## config.mk

```make
export PLATFORM = asap7
export DESIGN_NAME = zalu
export DESIGN_NICKNAME = d
export VERILOG_FILES = /design/src/rtl/zalu.sv
export SDC_FILE = /design/constraint.sdc
export NUM_CORES = 1
export LEC_CHECK = 0
export BUFFER_PORTS_ARGS = -buffer_cell BUFx2_ASAP7_75t_R
export CORE_ASPECT_RATIO = 1.4
export CORE_MARGIN = 1
export CORE_UTILIZATION = 45
export CORNER = WC
export CTS_CLUSTER_DIAMETER = 30
export DETAILED_ROUTE_END_ITERATION = 16
export PLACE_DENSITY = 0.66
export SLEW_MARGIN = 20
export SYNTH_ARGS = -nofsm -noshare
export SYNTH_HDL_FRONTEND = slang
export SYNTH_SLANG_ARGS = --single-unit
```

## constraint.sdc

```tcl
# times in ps, capacitances in fF
create_clock -name CLK -period 1510 [get_ports CLK]
set_input_delay 377.5 -clock CLK [delete_from_list [all_inputs] [get_ports CLK]]
set_output_delay 377.5 -clock CLK [all_outputs]
set_load 1 [all_outputs]
```

## src/rtl/zalu.sv

```systemverilog
// rtl/zalu.sv - multi-cycle 8-bit ALU execute unit with START/BUSY/DONE handshake
// Optional feature macro: ZALU_MUL_EN builds the iterative shift-add multiplier for FUNC 111.
module zalu #(
    parameter int WIDTH = 8
) (
    input  logic             CLK,
    input  logic             RESET,
    input  logic             START,
    input  logic [2:0]       FUNC,
    input  logic [WIDTH-1:0] A,
    input  logic [WIDTH-1:0] B,
    output logic             BUSY,
    output logic             DONE,
    output logic [WIDTH-1:0] RESULT,
    output logic [2:0]       FLAGS
);
    localparam logic [1:0] S_IDLE = 2'd0;
    localparam logic [1:0] S_ITER = 2'd1;
    localparam logic [1:0] S_FIN  = 2'd2;

    localparam logic [2:0] F_ADD = 3'b000;
    localparam logic [2:0] F_SUB = 3'b001;
    localparam logic [2:0] F_AND = 3'b010;
    localparam logic [2:0] F_OR  = 3'b011;
    localparam logic [2:0] F_XOR = 3'b100;
    localparam logic [2:0] F_SHL = 3'b101;
    localparam logic [2:0] F_SHR = 3'b110;
    localparam logic [2:0] F_MUL = 3'b111;

    localparam int CW = ($clog2(WIDTH + 1) > 3) ? $clog2(WIDTH + 1) : 3;
`ifdef ZALU_MUL_EN
    localparam int AW = 2 * WIDTH;
`else
    localparam int AW = WIDTH;
`endif

    logic [1:0]       state_q, state_d;
    logic [2:0]       func_q, func_d;
    logic [AW-1:0]    opa_q, opa_d;
    logic [CW-1:0]    cnt_q, cnt_d;
    logic             shc_q, shc_d;
    logic [WIDTH-1:0] result_q, result_d;
    logic [2:0]       flags_q, flags_d;
`ifdef ZALU_MUL_EN
    logic [WIDTH-1:0] opb_q, opb_d;
    logic [AW-1:0]    acc_q, acc_d;
`endif

    logic             finish;
    logic [WIDTH-1:0] res_v;
    logic             res_c;

    always_comb begin
        state_d  = state_q;
        func_d   = func_q;
        opa_d    = opa_q;
        cnt_d    = cnt_q;
        shc_d    = shc_q;
        result_d = result_q;
        flags_d  = flags_q;
`ifdef ZALU_MUL_EN
        opb_d    = opb_q;
        acc_d    = acc_q;
`endif
        finish   = 1'b0;
        res_v    = '0;
        res_c    = 1'b0;

        case (state_q)
            S_IDLE: begin
                if (START) begin
                    func_d = FUNC;
                    opa_d  = AW'(A);
                    shc_d  = 1'b0;
                    cnt_d  = CW'(B[2:0]);
                    finish = 1'b1;
                    res_v  = A;
`ifdef ZALU_MUL_EN
                    opb_d  = B;
                    acc_d  = '0;
`endif
                    case (FUNC)
                        F_ADD: {res_c, res_v} = {1'b0, A} + {1'b0, B};
                        F_SUB: begin
                            res_v = A - B;
                            res_c = (A < B);
                        end
                        F_AND: res_v = A & B;
                        F_OR:  res_v = A | B;
                        F_XOR: res_v = A ^ B;
                        // zero-count shifts complete immediately with RESULT = A, C = 0
                        F_SHL, F_SHR: finish = (B[2:0] == 3'd0);
                        F_MUL: begin
`ifdef ZALU_MUL_EN
                            finish = 1'b0;
                            cnt_d  = CW'(WIDTH);
`endif
                        end
                        default: ;
                    endcase
                    if (!finish) state_d = S_ITER;
                end
            end
            S_ITER: begin
                cnt_d = cnt_q - CW'(1);
                case (func_q)
                    F_SHL: begin
                        shc_d = opa_q[WIDTH-1];
                        opa_d = AW'({opa_q[WIDTH-2:0], 1'b0});
                        res_v = opa_d[WIDTH-1:0];
                        res_c = shc_d;
                    end
                    F_SHR: begin
                        shc_d = opa_q[0];
                        opa_d = AW'({1'b0, opa_q[WIDTH-1:1]});
                        res_v = opa_d[WIDTH-1:0];
                        res_c = shc_d;
                    end
`ifdef ZALU_MUL_EN
                    F_MUL: begin
                        acc_d = opb_q[0] ? (acc_q + opa_q) : acc_q;
                        opa_d = opa_q << 1;
                        opb_d = opb_q >> 1;
                        res_v = acc_d[WIDTH-1:0];
                        res_c = |acc_d[AW-1:WIDTH];
                    end
`endif
                    default: ;
                endcase
                finish = (cnt_q == CW'(1));
            end
            S_FIN:   state_d = S_IDLE;
            default: state_d = S_IDLE;
        endcase

        // outputs are registered on the edge that enters FIN, so they line up with DONE
        if (finish) begin
            state_d  = S_FIN;
            result_d = res_v;
            flags_d  = {res_v[WIDTH-1], res_c, (res_v == '0)};
        end
    end

    always_ff @(posedge CLK) begin
        if (!RESET) begin
            state_q  <= S_IDLE;
            func_q   <= '0;
            opa_q    <= '0;
            cnt_q    <= '0;
            shc_q    <= 1'b0;
            result_q <= '0;
            flags_q  <= '0;
`ifdef ZALU_MUL_EN
            opb_q    <= '0;
            acc_q    <= '0;
`endif
        end else begin
            state_q  <= state_d;
            func_q   <= func_d;
            opa_q    <= opa_d;
            cnt_q    <= cnt_d;
            shc_q    <= shc_d;
            result_q <= result_d;
            flags_q  <= flags_d;
`ifdef ZALU_MUL_EN
            opb_q    <= opb_d;
            acc_q    <= acc_d;
`endif
        end
    end

    assign BUSY   = (state_q != S_IDLE);
    assign DONE   = (state_q == S_FIN);
    assign RESULT = result_q;
    assign FLAGS  = flags_q;

endmodule

```

==> summary.md, run 1 <==
| Metric | Value |
|---|---|
| Post-layout min period | `slightly below 900 ps` |
| Hold-fix buffers, CTS | `0` |
| Core outline area | `92.47 um^2` |
| # Post-CTS Setup Buffers | `0` |
| Slew @ Worst Pin | `211.3 ps` |
| Post-cts resize count | `0` |
| Clk pwr share | `16.3%` |
| Clock Pin Slew Worst Setup and Hold Paths | `41 ps` |
| Initial Utilization | `a little under half` |
| Crit path max fanout | `8` |
| RSZ-0062 raised after global routing | `false` |
| Lkg Pwr | `roughly 0.46 uW` |
| Row count | `between 40 and 50` |
| Sum Neg Setup Slack | `0 ps` |
| N_diodes | `0` |
| PD cells | `around 1100 nW/um^2` |
| Syn_nets | `405` |
| Post-synthesis sequential area ratio | `18.44%` |
| Remaining antenna violation count | `0` |
| Routed wire length | `roughly 910 um` |
| Max-slew violations | `0` |
| Max Freq | `1142 MHz` |
| Crit share post-route | `roughly 58%` |
| Avg Inst Size Synth | `0.1123 um^2` |
| Worst hold-check path type | `reg -> reg` |
| Number of global-route vias before repair | `~3000` |
| Maxcap violations | `0` |
| Total congestion overflow | `0` |
| Status | `finished, final reports clean` |
| # clock sinks | `27` |
| Max IR drop VDD | `slightly above 300 uV` |
| Vias per cell | `7.254` |
| Pre-Repair DR Iteration Count | `6` |
| RePlAce Congestion | `approximately 0.54` |
| Power Internal | `about 33 uW` |
| CTS tree | `built` |
| Via count | `between 3000 and 4000` |
| Switching Fraction | `a little over a third` |
| CP Class | `in -> reg` |
| CP required | `roughly 1600 ps` |
| Non-Filler Instances | `between 400 and 500` |
| Logic pwr share | `between 40% and 50%` |
| Drt initial violations | `roughly 100` |
| Gr usage total | `8.258%` |
| H-tree Lvls | `1` |
| Die footprint | `roughly 140 um^2` |
| Largest net degree at the start of global routing | `26` |
| Crit path capture type | `flop` |
| Routed wire per std cell | `a little under 2 um` |
| Max clock buf depth | `2` |
| First-pass GRT wire length | `approximately 1.5 mm` |
| Number of setup violations in the final report | `0` |
| I/O pin count | `35` |
| Post-Synthesis Cells | `380` |
| Yosys reg bits | `27` |
| I/O Buffers | `34` |
| Layout Nets | `between 400 and 500` |
| Ys async rst share | `0%` |
| Clk root buf | `BUFx4` |
| # placed instances | `456` |
| Fin Clk Skew | `~4.5 ps` |
| Relative slew slack | `between 30 and 40%` |
| Worst skew pair latency | `between 70 and 80 ps` |
| Commonest register cell after synthesis | `DFFHQNx1` |
| Die Wd | `slightly above 10 um` |
| Final Hold Violating Endpoints | `0` |
| CTS buffer count | `3` |
| Ys Warns | `1` |
| Critical path startpoint category | `input port` |
| Dpl hpwl | `roughly 720 um` |
| Worst EP arrival | `between 900 and 1000 ps` |
| Mapped Area | `between 40 and 50 um^2` |
| Fraction of layout cells with a size suffix above 1 | `a little over a third` |
| Number of distinct library cells after synthesis | `42` |
| Sequential Power Share | `40.2%` |
| # DRC | `0` |
| Area Growth Syn to Fin | `4.372%` |
| Switching power | `about 18 uW` |
| Die Ht | `13.52 um` |
-- layout by cell type (no fill, tap or decap), drive strengths merged, types with 6 or more instances in the layout --
cell and n:
DFFHQN 27, AO21 26, BUF 40, MAJ 11, OR2 6, NOR2 10
OA21 16, OR3 16, INV 50, AND3 20, OA211 29, AO221 12
XNOR2 8, AND2 11, NAND2 39
-- sequential cells by signal (all words and copies together), names as in the netlist --
register	flops
opa_q	8
state_q	2
func_q	3
RESULT	8
cnt_q	4
FLAGS	2
-- metal layers --
| metal | wire length, um | part of all wire (%) | track usage (%) |
|---|---|---|---|
| M2 | 315 | 35 | 17.40 |
| M3 | 495 | 54 | 18.48 |
| M4 | 68 | 7.5 | 1.245 |
| M5 | 30 | 3.3 | 2.461 |
| M6 | 0 | 0 | 0 |
| M7 | 0 | 0 | 0 |
-- layout make-up --
| cell class | count | area, um^2 |
|---|---|---|
| Tap cell | 84 | 2.449 |
| Inverter | 50 | 2.318 |
| Sequential cell | 27 | 7.873 |
| Timing Repair Buffer | 36 | 2.624 |
| Clock buffer | 4 | 0.3791 |
| Fill cell | 538 | 47.91 |
| Multi-Input combinational cell | 259 | 28.91 |
-- worst paths after layout --
path                                start                      to  slack, ps  cells after the start
hold reg to reg    RESULT[1]$_SDFFE_PN0P_  RESULT[1]$_SDFFE_PN0P_         86                      1
setup reg to reg  state_q[0]$_SDFFE_PP0P_   FLAGS[1]$_SDFFE_PN0P_        927                      9
setup / recovery                     B[0]   FLAGS[0]$_SDFFE_PN0P_        634                     14
hold / removal     RESULT[1]$_SDFFE_PN0P_  RESULT[1]$_SDFFE_PN0P_         86                      1
-- cell usage after synthesis (11+ instances only) --
library cell	number	area share, %
OA211x2	29	7.9
MAJx2	11	3.4
BUFx2	38	6.5
OR3x1	16	3.3
AND2x2	11	2.3
AND3x1	20	4.1
OA21x2	16	3.8
AO21x1	26	5.3
AO221x1	12	4.1
INVx1	45	4.6
DFFHQNx1	27	18
NAND2x1	39	8.0
-- worst max-delay path, stage by stage --
cell and delay, ps:
BUFx2 39, NAND2x1 30, INVx1 23, FAx1 45
INVx1 33, FAx1 64, INVx1 38, MAJx2 52
MAJx2 42, OA21x2 36, OR3x1 49, AOI22x1 29
OA211x2 47, AO31x2 31
-- power groups by stage --
stage | clock (uW) | sequential [uW] | combinational, uW
3_5_place_dp | 0 | 21.1 | 22.1
3_3_place_gp | 0 | 21.1 | 21.9
2_1_floorplan | 0 | 20.7 | 20.2
4_1_cts | 8.37 | 20.4 | 22.1
6_report | 8.28 | 20.4 | 22.1
5_1_grt | 8.90 | 20.5 | 23.3
-- logic make-up after synthesis --
family	Yosys count	synth area share [%]
AOI/OAI and AO/OA	120	34.36
xor gates and xnor gates	12	4.577
adders and majority gates	14	4.816
buffers and inverters	94	13.83
DFF	27	18.44
and+or+nand+nor	113	23.98
-- stage by stage --
stage | total power, uW | setup WS, ps | area [um^2] | hold WS, ps | utilization (%)
after global placement | 42.98 | 553.7 | 44.18 | 86.66 | 47.78
after CTS | 50.90 | 634.7 | 44.56 | 87.86 | 48.19
final | 50.80 | 634.4 | 44.56 | 86.06 | 48.19
after detailed placement | 43.16 | 546.4 | 44.18 | 87.10 | 47.78
after global routing | 52.67 | 614.3 | 44.56 | 92.08 | 48.19
after floorplan | 40.96 | 581.8 | 42.69 | 82.79 | -
No activity file was read; power rests on OpenSTA's default activity.
==> run 2, diff against run 1 <==
Clock period 1510 ps to 821 ps, I/O delays scaled along.
==> run 2 against run 1 <==
Effect of this change:
- via count shrank 1.6%
- combinational power grew 83%
- clock skew grew 2.8 ps
- non-clock buffer count grew 2
- total power grew 100%
- global-route usage shrank 0.20 points
- final area grew 1.1%
- hold slack gained 2.7 ps
- wire length shrank 0.77%
- clock power grew to 3.0 times the previous value
- register-to-register slack lost 620 ps
- sequential power grew 83%
- critical endpoint unchanged
- largest power group unchanged
- highest routed layer unchanged
==> summary.md, run 2 (synthesis gave the netlist of run 1 again) <==
| Metric | Value |
|---|---|
| Status | `finished, final reports clean (unchanged)` |
| Post-layout min period | `about 670 ps` |
| Non-Filler Instances | `462 (was 460)` |
| Die Ht | `13.52 um (unchanged)` |
| Worst path slowest cell | `MAJx2 (was FAx1)` |
| # clock sinks | `27 (unchanged)` |
| Crit. Startpoint | `A[0] (was B[0])` |
| Die Wd | `10.23 um (unchanged)` |
| CP required | `881 ps (was 1571 ps)` |
| Core outline area | `92.47 um^2 (unchanged)` |
| Die footprint | `138.4 um^2 (unchanged)` |
| CP Class | `in -> reg (unchanged)` |
| PD cells | `2278 nW/um^2 (was 1140 nW/um^2)` |
| Layout Nets | `404 (was 402)` |
| Slew @ Worst Pin | `214.8 ps (was 211.3 ps)` |
| Gr usage total | `8.059% (was 8.258%)` |
| RR Startpoint | `state_q[0]$_SDFFE_PP0P_ (unchanged)` |
| RePlAce Congestion | `0.5442 (was 0.5401)` |
| First-pass GRT wire length | `1.438 mm (was 1.459 mm)` |
| Post-cts resize count | `0 (unchanged)` |
| H-tree Lvls | `1 (unchanged)` |
| # fillers | `539 (was 538)` |
| Remaining antenna violation count | `0 (unchanged)` |
| Row count | `42 (unchanged)` |
| Worst Hold Launch | `RESULT[1]$_SDFFE_PN0P_ (unchanged)` |
| I/O Buffers | `34 (unchanged)` |
| Hold-fix buffers, CTS | `0 (unchanged)` |
| Largest net degree at the start of global routing | `26 (unchanged)` |
| Most frequent cells in the layout | `INVx1, NAND2x1, BUFx2, OA211x2, DFFHQNx1 (unchanged)` |
| Drt initial violations | `61 (was 104)` |
| Clock Pin Slew Worst Setup and Hold Paths | `48 ps (was 41 ps)` |
| CTS tree | `built (unchanged)` |
| Area Growth Syn to Fin | `5.568% (was 4.372%)` |
| Total congestion overflow | `0 (unchanged)` |
| Initial Utilization | `46.17% (unchanged)` |
| N_diodes | `0 (unchanged)` |
| Worst path cell trace | `BUFx2 > NAND2x1 > INVx1 > FAx1 > INVx1 > FAx1 > INVx1 > MAJx2 > MAJx2 > OA21x2 > OR3x1 > AOI22x1 > OA211x2 > AO31x2 (unchanged)` |
| RSZ-0062 raised after global routing | `false (unchanged)` |
| WL M3 | `501 um (was 495 um)` |
| Delay-heaviest family, CP | `adder cells (unchanged)` |
| M2 WL | `319 um (was 315 um)` |
| CTS buffer count | `3 (unchanged)` |
| # DRC | `0 (unchanged)` |
| CP dominant cell by count | `INVx1 (unchanged)` |
| Lkg Pwr | `0.4697 uW (was 0.4589 uW)` |
| Sum Neg Setup Slack | `0 ps (unchanged)` |
| # placed instances | `458 (was 456)` |
| Maxcap violations | `0 (unchanged)` |
| Pre-Repair DR Iteration Count | `4 (was 6)` |
| Crit path capture type | `flop (unchanged)` |
| Max-slew violations | `0 (unchanged)` |
| Number of global-route vias before repair | `3012 (was 3047)` |
| # Post-CTS Setup Buffers | `0 (unchanged)` |
| Routed wire per std cell | `1.955 um (was 1.978 um)` |
| Worst hold-check path type | `reg -> reg (unchanged)` |
| Clk root buf | `BUFx4 (unchanged)` |
| Critical path startpoint category | `input port (unchanged)` |
| Routed wire length | `903 um (was 910 um)` |
| Max Freq | `1489 MHz` |
| Commonest non-fill, non-tap cell in the layout | `INVx1 (unchanged)` |
| Number of setup violations in the final report | `0 (unchanged)` |
| Max clock buf depth | `2 (unchanged)` |
| Fin Clk Skew | `7.300 ps (was 4.533 ps)` |
| Via count | `3283 (was 3337)` |
| Relative slew slack | `32.87% (was 33.97%)` |
| DR WL M4 | `61 um (was 68 um)` |
| Dpl hpwl | `718.2 um (was 719.8 um)` |
| Max IR drop VDD | `779.0 uV (was 304.1 uV)` |
| Worst skew pair latency | `82 ps (was 80 ps)` |
| Crit path max fanout | `5 (was 8)` |
| Final Hold Violating Endpoints | `0 (unchanged)` |
| I/O pin count | `35 (unchanged)` |
| Vias per cell | `7.106 (was 7.254)` |
| Worst Path Buf+Inv | `4 (unchanged)` |
| Crit share post-route | `81.79%` |
| Fraction of layout cells with a size suffix above 1 | `36.24% (was 35.90%)` |
| Worst EP arrival | `732 ps (was 937 ps)` |
| Slowest stage delay, CP | `50 ps (was 64 ps)` |
| Reg2Reg Setup Slack | `308 ps (was 927 ps)` |
[run 2: cell types whose count changed in the layout (fill, tap and decap cells not counted)]
cell    previous run  this run
BUFx24             0         1
BUFx2             37        38
[run 2: worst reg2reg max path, delay by kind of cell (launching register included)]
family                 cells  stage delay (ps)
and+or+nand+nor            4              201
DFF                        1              115
AOI/OAI and AO/OA          3              134
buffers and inverters      1               42
[run 2: power by group]
group	total, uW	leakage (uW)	switching, uW	internal (uW)
registers	37.4	0.0745	3.00	34.4
clock network	24.7	0.0149	9.97	14.7
logic	40.5	0.380	20.4	19.7
total	103	0.470	33.4	68.8
[run 2: metal layers]
metal	part of all wire [%]	up-vias	GRT usage, %
M7	0	-	0
M6	0	0	0
M5	2.3	0	2.005
M4	6.8	20	1.063
M3	55	139	18.33
M2	35	1816	17.15
M1	-	1308	-
[run 2: through the flow]
step | worst slack, ps | util, % | cell area (um^2) | hold slack, ps | total power (uW)
after floorplan | 65.02 | - | 42.69 | 82.79 | 74.93
after CTS | 149.5 | 48.74 | 45.07 | 88.63 | 102.5
after global placement | 65.13 | 47.93 | 44.32 | 86.26 | 78.80
after detailed placement | 61.10 | 47.93 | 44.32 | 88.62 | 79.06
after global routing | 131.8 | 48.74 | 45.07 | 92.30 | 105.7
final | 149.5 | 48.74 | 45.07 | 88.78 | 102.7
[run 2: worst paths after layout]
kind              cells after the start                endpoint
setup / recovery                     14   FLAGS[0]$_SDFFE_PN0P_
setup reg to reg                      8   FLAGS[0]$_SDFFE_PN0P_
hold reg to reg                       1  RESULT[1]$_SDFFE_PN0P_
hold / removal                        1  RESULT[1]$_SDFFE_PN0P_
[run 2: cell type report]
type                    instances  area [um^2]  area share (%)
multi-input cells             259        28.91           64.15
flip-flops and latches         27        7.873           17.47
repair buffers                 38        2.770           6.147
well taps                      84        2.449           5.435
inverters                      50        2.318           5.144
clock buffers                   4       0.7436           1.650
==> run 3, diff against run 2 <==
Clock period 821 ps to 640 ps, I/O delays scaled along.
==> run 3 against run 2 <==
Effect of this change:
- wire length grew 0.11%
- count of clock-buffer cells in the layout stayed put
- sequential power increased by 28%
- utilization rose by 1.3 points
==> summary.md, run 3 (synthesis gave the netlist of run 1 again) <==
| Metric | Value |
|---|---|
| Fraction of layout cells with a size suffix above 1 | `39.80% (was 36.24%)` |
| Total congestion overflow | `0 (unchanged)` |
| Util after Layout | `50.06% (was 48.74%)` |
| Initial Utilization | `46.17% (unchanged)` |
| Post-layout min period | `about 590 ps` |
| PD cells | `2714 nW/um^2 (was 2278 nW/um^2)` |
| Crit path capture type | `flop (unchanged)` |
| Post-cts resize count | `0 (unchanged)` |
| # Post-CTS Setup Buffers | `0 (unchanged)` |
| CP Depth | `15 (was 14)` |
| Die Ht | `13.52 um (unchanged)` |
| Post-Place Worst Slack | `-44.94 ps (was 61.10 ps)` |
| Worst r2r path cells | `8 (unchanged)` |
| Slew @ Worst Pin | `169.1 ps (was 214.8 ps)` |
| Die footprint | `138.4 um^2 (unchanged)` |
| Clk root buf | `BUFx4 (unchanged)` |
| Worst EP arrival | `671 ps (was 732 ps)` |
| Critical path startpoint category | `input port (unchanged)` |
| # clock sinks | `27 (unchanged)` |
| Relative slew slack | `47.17% (was 32.87%)` |
| Register area | `7.873 um^2 (unchanged)` |
| Final Hold Violating Endpoints | `0 (unchanged)` |
| Worst Path Buf+Inv | `5 (was 4)` |
| CTS buffer count | `3 (unchanged)` |
| M2 usage | `17.53% (was 17.15%)` |
| Max clock buf depth | `2 (unchanged)` |
| Die Wd | `10.23 um (unchanged)` |
| Slowest stage delay, CP | `50 ps (about the same)` |
| Most frequent cells in the layout | `BUFx2, INVx1, NAND2x1, OA211x2, DFFHQNx1 (was INVx1, NAND2x1, BUFx2, OA211x2, DFFHQNx1)` |
| Routed wire length | `904 um (was 903 um)` |
| Pre-Repair DR Iteration Count | `4 (unchanged)` |
| First-pass GRT wire length | `1.465 mm (was 1.438 mm)` |
| Fin worst setup slack | `45.58 ps (was 149.5 ps)` |
| Crit share post-route | `between 90% and 100%` |
| Max Freq | `1682 MHz` |
| RePlAce Congestion | `0.5567 (was 0.5442)` |
| Maxcap violations | `0 (unchanged)` |
| M3 usage in global routing | `18.55% (was 18.33%)` |
| Row count | `42 (unchanged)` |
| I/O pin count | `35 (unchanged)` |
| H-tree Lvls | `1 (unchanged)` |
| N_diodes | `0 (unchanged)` |
| Power, Total | `125.6 uW (was 102.7 uW)` |
| Gr busiest metal | `M3 (unchanged)` |
| Via count | `3370 (was 3283)` |
| Worst path slowest cell | `OA211x2 (was MAJx2)` |
| Delay-heaviest family, CP | `adder cells (unchanged)` |
| Remaining antenna violation count | `0 (unchanged)` |
| Number of setup violations in the final report | `0 (unchanged)` |
| # placed instances | `477 (was 458)` |
| Max-slew violations | `0 (unchanged)` |
| Crit. Startpoint | `B[0] (was A[0])` |
| RSZ-0062 raised after global routing | `false (unchanged)` |
| Number of global-route vias before repair | `3139 (was 3012)` |
| RR Startpoint | `state_q[0]$_SDFFE_PP0P_ (unchanged)` |
| CP required | `716 ps (was 881 ps)` |
| Sum Neg Setup Slack | `0 ps (unchanged)` |
| M4 Use GR | `1.093% (was 1.063%)` |
| I/O Buffers | `34 (unchanged)` |
| Vias per cell | `7.006 (was 7.106)` |
| Drt initial violations | `109 (was 61)` |
| Worst path cell trace | `BUFx2 > NAND2x2 > INVx2 > FAx1 > INVx1 > FAx1 > INVx1 > MAJx2 > MAJx2 > OA21x2 > OR3x1 > AOI22x1 > BUFx2 > OAI21x1 > OA211x2 (was BUFx2 > NAND2x1 > INVx1 > FAx1 > INVx1 > FAx1 > INVx1 > MAJx2 > MAJx2 > OA21x2 > OR3x1 > AOI22x1 > OA211x2 > AO31x2)` |
| CP Class | `in -> reg (unchanged)` |
| Dpl hpwl | `730.3 um (was 718.2 um)` |
| # DRC | `0 (unchanged)` |
| Worst hold-check path type | `reg -> reg (unchanged)` |
| RR Endpoint | `FLAGS[0]$_SDFFE_PN0P_ (unchanged)` |
| Worst skew pair latency | `80 ps (was 82 ps)` |
| Routed wire per std cell | `1.879 um (was 1.955 um)` |
| Area of the multi-input gates | `28.97 um^2 (was 28.91 um^2)` |
| Core outline area | `92.47 um^2 (unchanged)` |
| Fin Clk Skew | `5.940 ps (was 7.300 ps)` |
| Status | `finished, final reports clean (unchanged)` |
| Lkg Pwr | `0.4838 uW (was 0.4697 uW)` |
| Hold-fix buffers, CTS | `0 (unchanged)` |
| Crit path to | `RESULT[5]$_SDFFE_PN0P_ (was FLAGS[0]$_SDFFE_PN0P_)` |
| Area Growth Syn to Fin | `8.436% (was 5.568%)` |
| Reg2Reg Setup Slack | `140 ps (was 308 ps)` |
| Gr usage total | `8.244% (was 8.059%)` |
| Layout Nets | `423 (was 404)` |
| CTS tree | `built (unchanged)` |
| Max IR drop VDD | `766.7 uV (was 779.0 uV)` |
| # fillers | `556 (was 539)` |
| Clock Pin Slew Worst Setup and Hold Paths | `44 ps (was 48 ps)` |
| Crit path max fanout | `2 (was 5)` |
| Non-Filler Instances | `481 (was 462)` |
| Largest net degree at the start of global routing | `26 (unchanged)` |
| Commonest non-fill, non-tap cell in the layout | `BUFx2 (was INVx1)` |
run 3: changes by cell type in the layout (fill, tap and decap cells not counted):
cell,delta
BUFx2,+19
INVx2,+1
NAND2x2,+1
NAND2x1,-1
INVx1,-1
BUFx24,-1
BUFx10,+1
run 3: metrics by stage:
stage                     hold slack [ps]  instance area [um^2]
after global routing                94.03                 46.29
after floorplan                     82.79                 42.95
after global placement              85.72                 45.78
after CTS                           86.73                 46.29
final                               85.33                 46.29
after detailed placement            86.26                 45.78
run 3: metal layers:
metal | wire length, um | vias to the layer above
M7 | 0 | -
M6 | 0 | 0
M5 | 23 | 0
M4 | 62 | 19
M3 | 488 | 161
M2 | 329 | 1844
M1 | - | 1346
run 3: worst reg2reg max path, stage delays in order, from the launching register on:
cell      delay, ps
DFFHQNx1        113
INVx2            45
NAND2x1          23
OR5x1            82
OA21x2           50
AOI221x1         37
AND4x1           52
AND3x1           45
AO31x2           34
run 3: how the worst min path moves through the flow:
stage / start / end / slack (ps) / depth (start not counted)
floorplan: RESULT[1]$_SDFFE_PN0P_ / RESULT[1]$_SDFFE_PN0P_ / 83 / 1
global placement: RESULT[1]$_SDFFE_PN0P_ / RESULT[1]$_SDFFE_PN0P_ / 86 / 1
detailed placement: RESULT[1]$_SDFFE_PN0P_ / RESULT[1]$_SDFFE_PN0P_ / 86 / 1
CTS: RESULT[1]$_SDFFE_PN0P_ / RESULT[1]$_SDFFE_PN0P_ / 87 / 1
global route: RESULT[1]$_SDFFE_PN0P_ / RESULT[1]$_SDFFE_PN0P_ / 94 / 1
finish: RESULT[1]$_SDFFE_PN0P_ / RESULT[1]$_SDFFE_PN0P_ / 85 / 1
run 3: area by class of cell:
type                    count  share of cell area (%)
repair buffers             57                   8.976
flip-flops and latches     27                   17.01
inverters                  50                   5.039
multi-input cells         259                   62.58
clock buffers               4                   1.102
well taps                  84                   5.291
run 3: where the power goes:
group | switching (uW) | leakage (uW) | internal, uW
clock | 12.0 | 0.00919 | 11.8
sequential | 3.80 | 0.0745 | 44.1
combinational | 26.6 | 0.400 | 26.9
total | 42.4 | 0.484 | 82.8
